## src/rtl/ast_width_reducer.sv

```systemverilog
// Avalon-ST width reducer: splits each wide input beat into up to RATIO
// narrow output words, low word first, preserving sop/eop, channel and
// byte-exact empty. One input beat is buffered; the next beat is accepted
// in the same cycle the last word of the current beat leaves.
module ast_width_reducer #(
    parameter int DATA_IN_W   = 128,
    parameter int DATA_OUT_W  = 64,
    parameter int CHANNEL_W   = 10,
    parameter int EMPTY_IN_W  = ($clog2(DATA_IN_W / 8) < 1) ? 1 : $clog2(DATA_IN_W / 8),
    parameter int EMPTY_OUT_W = ($clog2(DATA_OUT_W / 8) < 1) ? 1 : $clog2(DATA_OUT_W / 8)
) (
    input  logic                   clk_i,
    input  logic                   srst_n_i,
    input  logic [DATA_IN_W-1:0]   ast_data_i,
    input  logic                   ast_startofpacket_i,
    input  logic                   ast_endofpacket_i,
    input  logic                   ast_valid_i,
    input  logic [EMPTY_IN_W-1:0]  ast_empty_i,
    input  logic [CHANNEL_W-1:0]   ast_channel_i,
    output logic                   ast_ready_o,
    output logic [DATA_OUT_W-1:0]  ast_data_o,
    output logic                   ast_startofpacket_o,
    output logic                   ast_endofpacket_o,
    output logic                   ast_valid_o,
    output logic [EMPTY_OUT_W-1:0] ast_empty_o,
    output logic [CHANNEL_W-1:0]   ast_channel_o,
    input  logic                   ast_ready_i
);

    localparam int RATIO = DATA_IN_W / DATA_OUT_W;
    localparam int IB    = DATA_IN_W / 8;
    localparam int OB    = DATA_OUT_W / 8;
    localparam int IDX_W = $clog2(RATIO);

    typedef enum logic {S_EMPTY, S_SEND} state_t;

    state_t                               state_q, state_d;
    logic [RATIO-1:0][DATA_OUT_W-1:0]     data_q, data_d;
    logic                                 sop_q, sop_d;
    logic                                 eop_q, eop_d;
    logic [CHANNEL_W-1:0]                 chan_q, chan_d;
    logic [IDX_W-1:0]                     idx_q, idx_d;
    logic [IDX_W-1:0]                     last_q, last_d;
    logic [EMPTY_OUT_W-1:0]               empty_q, empty_d;

    logic in_send;
    logic is_last;
    logic accept;
    logic out_xfer;
    logic load;

    // Index of the final word carrying valid bytes for this beat.
    function automatic logic [IDX_W-1:0] calc_last(input logic eop,
                                                   input logic [EMPTY_IN_W-1:0] emp);
        int v;
        if (!eop) return IDX_W'(RATIO - 1);
        v = IB - int'(emp);
        return IDX_W'((v - 1) / OB);
    endfunction

    // Unused upper bytes within the final output word of an eop beat.
    function automatic logic [EMPTY_OUT_W-1:0] calc_empty(input logic eop,
                                                          input logic [EMPTY_IN_W-1:0] emp);
        int v;
        int l;
        if (!eop) return '0;
        v = IB - int'(emp);
        l = (v - 1) / OB;
        return EMPTY_OUT_W'((l + 1) * OB - v);
    endfunction

    assign in_send  = (state_q == S_SEND);
    assign is_last  = (idx_q == last_q);
    // Ready is combinational from ast_ready_i so a new beat slips in with no bubble.
    assign ast_ready_o = srst_n_i & (~in_send | (is_last & ast_ready_i));
    assign accept   = ast_valid_i & ast_ready_o;
    assign out_xfer = in_send & ast_ready_i;

    assign ast_valid_o         = in_send;
    assign ast_data_o          = data_q[idx_q];
    assign ast_startofpacket_o = (idx_q == '0) & sop_q;
    assign ast_endofpacket_o   = is_last & eop_q;
    assign ast_empty_o         = (is_last & eop_q) ? empty_q : '0;
    assign ast_channel_o       = chan_q;

    // Next-state: walk the word index, reload on the last word or from EMPTY.
    always_comb begin
        state_d = state_q;
        data_d  = data_q;
        sop_d   = sop_q;
        eop_d   = eop_q;
        chan_d  = chan_q;
        idx_d   = idx_q;
        last_d  = last_q;
        empty_d = empty_q;
        load    = 1'b0;
        case (state_q)
            S_EMPTY: begin
                if (accept) begin
                    load    = 1'b1;
                    state_d = S_SEND;
                end
            end
            S_SEND: begin
                if (out_xfer) begin
                    if (!is_last) begin
                        idx_d = idx_q + IDX_W'(1);
                    end else if (accept) begin
                        load = 1'b1;
                    end else begin
                        state_d = S_EMPTY;
                    end
                end
            end
            default: state_d = S_EMPTY;
        endcase
        if (load) begin
            data_d  = ast_data_i;
            sop_d   = ast_startofpacket_i;
            eop_d   = ast_endofpacket_i;
            chan_d  = ast_channel_i;
            idx_d   = '0;
            last_d  = calc_last(ast_endofpacket_i, ast_empty_i);
            empty_d = calc_empty(ast_endofpacket_i, ast_empty_i);
        end
    end

    // State and beat buffer; reset clears everything so outputs read as zero.
    always_ff @(posedge clk_i) begin
        if (!srst_n_i) begin
            state_q <= S_EMPTY;
            data_q  <= '0;
            sop_q   <= 1'b0;
            eop_q   <= 1'b0;
            chan_q  <= '0;
            idx_q   <= '0;
            last_q  <= '0;
            empty_q <= '0;
        end else begin
            state_q <= state_d;
            data_q  <= data_d;
            sop_q   <= sop_d;
            eop_q   <= eop_d;
            chan_q  <= chan_d;
            idx_q   <= idx_d;
            last_q  <= last_d;
            empty_q <= empty_d;
        end
    end

endmodule
```

## config.mk

```make
export PLATFORM = ihp-sg13g2
export DESIGN_NAME = ast_width_reducer
export DESIGN_NICKNAME = d
export VERILOG_FILES = /design/src/rtl/ast_width_reducer.sv
export SDC_FILE = /design/constraint.sdc
export NUM_CORES = 1
export LEC_CHECK = 0
export ABC_AREA = 1
export BUFFER_PORTS_ARGS = -buffer_cell sg13g2_buf_2
export CAP_MARGIN = 30
export CORE_ASPECT_RATIO = 2
export CORE_UTILIZATION = 40
export DETAILED_ROUTE_END_ITERATION = 10
export GPL_ROUTABILITY_DRIVEN = 1
export SLEW_MARGIN = 20
export SYNTH_ARGS = -nofsm -noshare
export SYNTH_HDL_FRONTEND = slang
export SYNTH_SLANG_ARGS = --single-unit
```

## constraint.sdc

```tcl
create_clock -name clk_i -period 1.3 [get_ports clk_i]
set_input_delay 0.325 -clock clk_i [delete_from_list [all_inputs] [get_ports clk_i]]
set_output_delay 0.325 -clock clk_i [all_outputs]
set_load 0.05 [all_outputs]
```

==> results of run 1 <==
## layout make-up
type | instances | area [um2] | share of cell area (%)
clock buffer | 49 | 1500 | 7.60
clock inverter | 14 | 76.2 | 0.385
inverter | 6 | 34.5 | 0.174
multi-input combinational | 518 | 5050 | 25.5
sequential | 146 | 7160 | 36.1
tie | 146 | 1060 | 5.35
timing repair buffer | 376 | 4920 | 24.8
## Yosys cell counts
master    instances
nor2_1            4
nor2b_1           5
inv_1             6
nand3_1         283
mux2_1           64
nand2_2           2
tiehi             1
buf_4             1
a21oi_1           3
nand4_1           3
buf_2            10
nand2_1         151
nand2b_1          1
buf_8            25
buf_1            38
dfrbpq_1        146
and3_1            1
xnor2_1           1
## power by group
part           internal, uW  switching [uW]  total, uW
Sequential             6480             106       6590
Clock                  3680            1640       5320
Combinational           778             877       1650
## per-layer routing
metal	routed length (um)	share of wire (%)
Metal4	304	0.97
Metal2	17500	56
Metal3	13600	43
Metal5	0	0
## metrics by stage
| step | instance area, um2 | power [uW] | hold WS (ns) | worst slack (ns) |
|---|---|---|---|---|
| floorplan | 14200 | 7510 | 0.267 | 0.0597 |
| global placement | 16800 | 8020 | 0.278 | -0.0372 |
| detailed placement | 16800 | 8050 | 0.282 | -0.192 |
| CTS | 19300 | 13500 | 0.0993 | -0.168 |
| global route | 19800 | 14000 | 0.0856 | -0.243 |
| finish | 19800 | 13600 | 0.124 | -0.149 |
## cell families after synthesis
family / Yosys count / share of synthesized area (%)
other cells: 1 / 0.0551
buf+inv: 80 / 7.61
mux: 64 / 8.81
compound gates: 3 / 0.206
xor+xnor: 1 / 0.110
simple gates: 450 / 28.9
flops: 146 / 54.3
## final timing paths
check             startpoint              to  slack [ns]  cells past startpoint
max reg2reg            idx_q      data_q[45]        0.08                      9
min reg2reg       data_q[87]      data_q[87]        0.29                      2
min          ast_data_i[108]     data_q[108]        0.12                      3
max                    idx_q  ast_data_o[51]       -0.15                      5
## worst register-to-register path, delay by kind of cell (launching register included)
kind                      cells  stage delay [ns]
AOI/OAI and AO/OA             1             0.10
and+or+nand+nor               3             0.25
DFF                           1             0.19
buffers and inverters         4             0.45
xor gates and xnor gates      1             0.12
## state kept, by name, summed over array words and instances (netlist names)
register	flops
data_q	128
ast_channel_o	10
empty_q	3
ast_valid_o	1
eop_q	1
idx_q	1
last_q	1
sop_q	1
## layout by cell type, fill, tap and decap left out
cell type  count
buf_1         69
nand4_1        3
buf_4         48
nand2b_1       1
buf_16        29
nor2_2         2
dfrbpq_1     144
xnor2_1        1
a21oi_1        2
nor2_1         2
nand2_1      150
mux2_1        60
inv_2          1
inv_1         19
tiehi        146
dfrbpq_2       2
buf_2        184
a21oi_2        1
and3_1         1
nor2b_2        2
buf_8         95
nor2b_1        3
nand3_1      283
mux2_2         4
nand2_2        3
## repair_timing
action,4_1_cts,5_1_grt
pin swaps,1,3
setup buffers,5,7
resized for setup,116,54
endpoints found under the setup margin,80,86
==> run metrics, run 1 <==
Initial Utilization=40.8%; Avg Inst Size Synth=17.7 um2; MaxCap Viol Count=0; HP Class=input pin to register; DIE AREA=47700 um2; cell taking the most area after synthesis=dfrbpq_1; chip width=163 um; GR peak layer=Metal2; share of layout cells above drive strength 1=29.6%; RSZ-0062 raised after global routing=true; status=finished with violations; WS Path Type=register to output pin; CP endpoint kind=output pin; Die Y-Extent=292 um; violated checks=max-fanout violations, negative setup slack; crit-path leading delay family=buffers and inverters; Routed WL=31400 um; Worst VDD drop=29800 uV; Port Buffer Count=228; Metal2 Use GR=22.9%; total negative slack=-7.58 ns; Placer Congestion=0.542; Final Setup Violations=70; Final Worst Setup Slack=-0.149 ns; total CTS buffers=49; DRC viols=0; Relative slew margins=90.7%; post-route ant nets=0; slowest library cell on the worst path=dfrbpq_2; worst path buffer plus inverter count=4; pwr/cell area=685 nW/um2; crit-path max cell delay=0.19 ns; vias in the first global route=6960; Pins Over Slew Limit=0; Synth Warn #=1; pins over their fanout limit=1; top cell type's share of synthesized area=54.3%; I/O Pins=229; post-detailed-route wirelength per cell=25.0 um; core area=32300 um2; Post-Layout Cell Count=1255; minimum clock period after layout=1.45 ns; Max Freq=690 MHz; Mapped Area=13200 um2; worst slew pin tran=0.234 ns; area grow syn2layout=50.2%; static leakage=0.953 uW; CTS H-Tree Depth=5; Max Root-Sink Buffers=3; post-synthesis sequential area ratio=54.3%; row count=67; synthesized instance count=745; vias=6476; Root Buffer=buf_8; Vias/cell=5.16; initial antenna violation count=0; Post-CTS Hold Buffers=0; Layout fillers=1682; worst path cell trace=buf_8 -> buf_16 -> buf_16 -> mux2_1 -> buf_8; cell total after placement=1180; Tap Count=0; Worst Skew=0.00587 ns; CP Launch Type=register; Fin. Hold Viols=0; flop and latch count out of synthesis=146; Data arrival, critical path=1.12 ns; first-pass detailed-route iteration total=4; ANT cells=0; initial drt markers=311; largest net degree at the start of global routing=17; dpl hpwl=24800 um; Util after Layout=61.2%; CP Data Required Time=0.98 ns; first-pass GRT wire length=47700 um; CP max FO=7; count of cell types in the netlist=18; Final period util=111%; Area contributors post-synth=dfrbpq_1 (54%), nand3_1 (19%), mux2_1 (8.8%), nand2_1 (8.3%), buf_8 (4.5%); Clock transition at path regs=0.03 ns; Total Routing Usage GR=8.94%; fin nets=1391; GR Overflow Total=0; clock sink count=146; CTS tree=done; Metal4 Track Usage GR=0.0842%; Clk Latency, worst-skew pair=0.37 ns; GR Layer Usage Metal3=13.6%
(Power assumes the default switching activity.)
==> inputs of run 2 (changes only) <==
==> constraint.sdc (replaced) <==
create_clock -name clk_i -period 1.3 [get_ports clk_i]
set_input_delay 0 -clock clk_i [delete_from_list [all_inputs] [get_ports clk_i]]
set_output_delay 0 -clock clk_i [all_outputs]
set_load 0.05 [all_outputs]
==> run metrics, run 2 (synthesis results as in run 1) <==
Worst Skew=0.0124 ns (+0.00648 ns); Port Buffer Count=228 (unchanged); pre-CTS WS=0.0292 ns (+0.222 ns); worst slew pin tran=0.177 ns (-0.0572 ns); Final Worst Setup Slack=0.106 ns (+0.256 ns); CP Launch Type=register; placed cell area=16400 um2 (-2.4%); total CTS buffers=49 (unchanged); worst hold start=ast_valid_i; HP Class=input pin to register; area grow syn2layout=58.8%; worst path cell trace=buf_4 -> buf_8 -> buf_8 -> mux2_1 -> buf_4; initial antenna violation count=0 (unchanged); dpl hpwl=24000 um (-3.1%); worst-case reg-to-reg path depth=9 (unchanged); chip width=163 um (unchanged); Initial Utilization=40.8% (unchanged); CP max FO=8 (+1); crit-path max cell delay=0.20 ns (about the same); I/O Pins=229 (unchanged); commonest non-fill, non-tap cell in the layout=nand3_1; Post-Layout Cell Count=1394 (+11%); post-detailed-route wirelength per cell=23.6 um (-5.6%); DRC viols=0 (unchanged); Critical R2R Launch=idx_q; CP Data Required Time=1.30 ns (+0.32 ns); pins over their fanout limit=1 (unchanged); GR Overflow Total=0 (unchanged); Final Setup Violations=0 (-100%); Max Root-Sink Buffers=3 (unchanged); pwr/cell area=651 nW/um2 (-5.1%); Clock transition at path regs=0.03 ns (about the same); row count=67 (unchanged); violated checks=max-fanout violations; Biggest register=data_q; vias in the first global route=7411 (+6.5%); CP endpoint kind=output pin; Routed WL=32900 um (+4.8%); reg2reg setup slack=0.13 ns (+0.05 ns); Total Routing Usage GR=9.37% (+0.43 points); Data arrival, critical path=1.19 ns (+0.07 ns); fin nets=1530 (+10%); static leakage=0.908 uW (-4.8%); minimum clock period after layout=1.19 ns (-0.256 ns); Final Instance Area=20900 um2 (+5.7%); WS Path Type=register to output pin; Pins Over Slew Limit=0 (unchanged); most frequent cells in the layout=nand3_1 (283), buf_2 (228), nand2_1 (150), dlygate4sd3_1 (147), tiehi (146); slowest library cell on the worst path=dfrbpq_2; Tap Count=0 (unchanged); Relative slew margins=92.9% (+2.3 points); Worst VDD drop=11000 uV (-63%); initial drt markers=335 (+7.7%); Hold Path Cell Cnt=4 (+1); RSZ-0062 raised after global routing=true; Vias/cell=5.10 (-1.2%); CTS tree=done; vias=7104 (+9.7%); Fin. Hold Viols=0 (unchanged); Root Buffer=buf_8; ANT cells=0 (unchanged); MaxCap Viol Count=0 (unchanged); Max Freq=838 MHz (+21%); max reg flops=128 (unchanged); Final period util=91.8% (-20 points); post-route ant nets=0 (unchanged); CTS H-Tree Depth=5 (unchanged); Die Y-Extent=292 um (unchanged); status=finished with violations; r2r endpoint=data_q[79]; Min-Delay Endpoint=ast_channel_o[7]; DIE AREA=47700 um2 (unchanged); clock sink count=146 (unchanged); share of layout cells above drive strength 1=23.7% (-5.8 points); cell total after placement=1175 (-0.42%); first-pass detailed-route iteration total=4 (unchanged); Clk Latency, worst-skew pair=0.37 ns (about the same); Placer Congestion=0.539 (-0.61%); largest net degree at the start of global routing=17 (unchanged); first-pass GRT wire length=50500 um (+5.9%); core area=32300 um2 (unchanged)
run 2: repair_timing:
action,in CTS,in global routing
hold buffers,147,0
hold endpoints to repair,146,0
setup buffers,2,7
gates resized for setup,27,54
pin swaps,1,8
endpoints found under the setup margin,54,102
run 2: how the worst max path moves through the flow:
| stage | end | cells after the start | slack (ns) | startpoint |
|---|---|---|---|---|
| after global routing | data_q[62] | 10 | -0.03 | idx_q |
| after floorplan | data_q[0] | 8 | 0.26 | idx_q |
| after global placement | ast_data_o[17] | 5 | 0.03 | idx_q |
| after detailed placement | ast_data_o[17] | 5 | 0.03 | idx_q |
| final | ast_data_o[15] | 5 | 0.11 | idx_q |
| after CTS | ast_data_o[56] | 4 | -0.02 | idx_q |
run 2: critical path: cells and delay by family (launching register included):
kind	cells	cell delay, ns
buffers and inverters	4	0.44
multiplexers	1	0.17
flip-flops	1	0.20
run 2: layer usage:
layer | track usage, % | wire, um | part of all wire (%)
Metal5 | 0 | 0 | 0
Metal2 | 24.5 | 18100 | 55
Metal3 | 14.0 | 13900 | 42
Metal4 | 0 | 866 | 2.6
run 2: per-stage QoR:
stage	util, %	TNS [ns]	hold slack (ns)	power (uW)
4_1_cts	63.6	-0.136	0.00548	13600
5_1_grt	64.7	-0.211	0.0123	14100
6_report	64.7	0	0.0239	13600
3_3_place_gp	50.9	0	0.174	7950
3_5_place_dp	50.9	0	0.175	7970
2_1_floorplan	-	0	0.107	7510
run 2: report_power, final:
group | switching [uW] | total, uW | internal, uW
sequential | 109 | 6590 | 6480
clock | 1650 | 5320 | 3680
combinational | 882 | 1700 | 821
total | 2640 | 13600 | 11000
run 2: cell type report:
cell class / instances / area (um2)
clock inverters: 14 / 76.2
inverters: 6 / 32.7
tie cells: 146 / 1060
clock buffers: 49 / 1500
fillers: 1535 / 11400
flip-flops and latches: 146 / 7150
repair buffers: 515 / 6080
multi-input cells: 518 / 5030
==> inputs of run 3 (changes only) <==
- CORE_MARGIN: not set -> 25
- CORE_UTILIZATION: 40 -> 49
- PLACE_DENSITY_LB_ADDON: not set -> 0.2
==> run metrics, run 3 (synthesis results as in run 1) <==
status=finished with violations; violated checks=max-fanout violations; Final Worst Setup Slack=0.0570 ns (-0.0494 ns); row count=60 (-10%); core area=26100 um2 (-19%); Final Instance Area=20600 um2 (-1.4%); vias=7661 (+7.8%); pwr/cell area=663 nW/um2 (+1.9%); Routed WL=39000 um (+19%); HP Class=input pin to register; dpl hpwl=25500 um (+6.0%); GR Overflow Total=0 (unchanged); vias in the first global route=7927 (+7.0%); crit-path max cell delay=0.18 ns (-0.02 ns); Die Y-Extent=282 um (-3.4%); pre-CTS WS=0.0816 ns (+0.0524 ns); share of layout cells above drive strength 1=23.3% (-0.45 points); Initial Utilization=50.4% (+9.7 points); sw frac=20.0% (+0.64 points); I/O Pins=229 (unchanged); Metal3 Routed Length=16600 um (+20%); Fin. Hold Viols=0 (unchanged); slowest library cell on the worst path=dfrbpq_1; Final period util=95.6% (+3.8 points); most frequent cells in the layout=nand3_1 (283), buf_2 (220), nand2_1 (151), dlygate4sd3_1 (147); first-pass GRT wire length=58200 um (+15%); first-pass detailed-route iteration total=5 (+1); switching power=2740 uW (+3.8%); Clock power frac=39.2% (about the same); Layout fillers=970 (-37%); minimum clock period after layout=1.24 ns (+0.0494 ns); Biggest register=data_q; pins over their fanout limit=1 (unchanged); Tap Count=0 (unchanged); Placer Congestion=0.559 (+3.8%); CTS tree=done; CTS H-Tree Depth=5 (unchanged); top sig layer=Metal5; Clk Latency, worst-skew pair=0.37 ns (about the same); minimum hold slack=0.184 ns (+0.160 ns); DIE AREA=46800 um2 (-1.8%); fin nets=1514 (-1.0%); Root Buffer=buf_8; Port Buffer Count=228 (unchanged); largest net degree at the start of global routing=17 (unchanged); MaxCap Viol Count=0 (unchanged); sequential share of power=48.2% (-0.2 points); crit-path leading delay family=simple AND/OR/NAND/NOR gates; initial drt markers=550 (+64%); Metal2 WL=20500 um (+13%); DRC viols=0 (unchanged); Relative slew margins=92.0% (-0.95 points); post-route ant nets=0 (unchanged); WS Path Type=register to register; ANT cells=0 (unchanged); total CTS buffers=49 (unchanged); Pins Over Slew Limit=0 (unchanged); Clock transition at path regs=0.03 ns (about the same); Vias/cell=5.56 (+9.1%); Final Setup Violations=0 (unchanged); placed cell area=16300 um2 (-0.72%); worst path buffer plus inverter count=3 (-1); Total Routing Usage GR=10.9% (+1.5 points); Comb pwr share=12.6% (about the same); internal power=10900 uW (-0.31%); chip width=166 um (+1.6%); area grow syn2layout=56.7%; CP Data Required Time=1.54 ns (+0.24 ns); CP max FO=7 (-1); Max Root-Sink Buffers=3 (unchanged); static leakage=0.548 uW (-40%); routed wl Metal4=1940 um (+120%); worst slew pin tran=0.201 ns (+0.0237 ns); clock sink count=146 (unchanged); CP Launch Type=register; initial antenna violation count=0 (unchanged); worst path cell trace=xnor2_1 -> nand2_2 -> nand2_2 -> nand3_1 -> buf_4 -> buf_2 -> buf_1 -> nand3_1 -> nand2_1; post-detailed-route wirelength per cell=28.3 um (+20%); commonest non-fill, non-tap cell in the layout=nand3_1; Worst Skew=0.00623 ns (-0.00612 ns); Data arrival, critical path=1.49 ns (+0.30 ns); CP endpoint kind=register; Worst VDD drop=33700 uV (+210%); max reg flops=128 (unchanged); total chip power=13700 uW (+0.48%); Max Freq=805 MHz (-4.0%)
run 3: cell types whose count changed in the layout (fill, tap and decap cells not counted), sizes merged:
cell	previous run	this run
buf	417	401
run 3: final cells by class:
cell class,count,area [um2],area share [%]
clock buffer,49,1500,7.28
sequential,146,7150,34.6
multi-input combinational,518,5020,24.3
inverter,6,32.7,0.158
tie,146,1060,5.13
timing repair buffer,499,5800,28.1
clock inverter,14,76.2,0.369
run 3: final timing paths:
check                         from          endpoint  slack [ns]  depth (start not counted)
hold reg to reg   ast_channel_o[2]  ast_channel_o[2]        0.29                          2
setup reg to reg             idx_q        data_q[38]        0.06                          9
hold / removal    ast_channel_i[4]  ast_channel_o[4]        0.18                          4
setup / recovery             idx_q        data_q[38]        0.06                          9
run 3: through the flow:
stage	cells	TNS (ns)	util (%)
CTS	1375	0	78.5
global placement	1163	0	62.5
finish	1378	0	79.0
detailed placement	1164	0	62.5
floorplan	890	0	-
global route	1378	-0.0428	79.0
run 3: what timing repair did:
item                       in CTS  in global routing
hold endpoints to repair      146                  0
cloned                          0                  0
setup endpoints to repair      57                 49
resized for setup              40                 25
hold buffers                  147                  0
pin swaps                       1                  2
setup buffers                   1                  3
run 3: power by group through the flow:
stage / clock network, uW / registers (uW) / logic [uW]
3_3_place_gp: 0 / 6630 / 1310
6_report: 5370 / 6600 / 1720
3_5_place_dp: 0 / 6640 / 1320
5_1_grt: 5630 / 6620 / 1840
2_1_floorplan: 0 / 6640 / 870
4_1_cts: 5370 / 6590 / 1640
run 3: worst reg2reg max path: cells and delay by family, from the launching register on:
family | cells | stage delay (ns)
DFF | 1 | 0.18
buffers and inverters | 3 | 0.40
and+or+nand+nor | 5 | 0.43
xor gates and xnor gates | 1 | 0.11
run 3: per-layer routing:
metal / up-vias / global-route usage (%)
Metal1: 3802 / -
Metal2: 3527 / 28.1
Metal3: 330 / 16.4
Metal4: 2 / 0.377
Metal5: - / 0
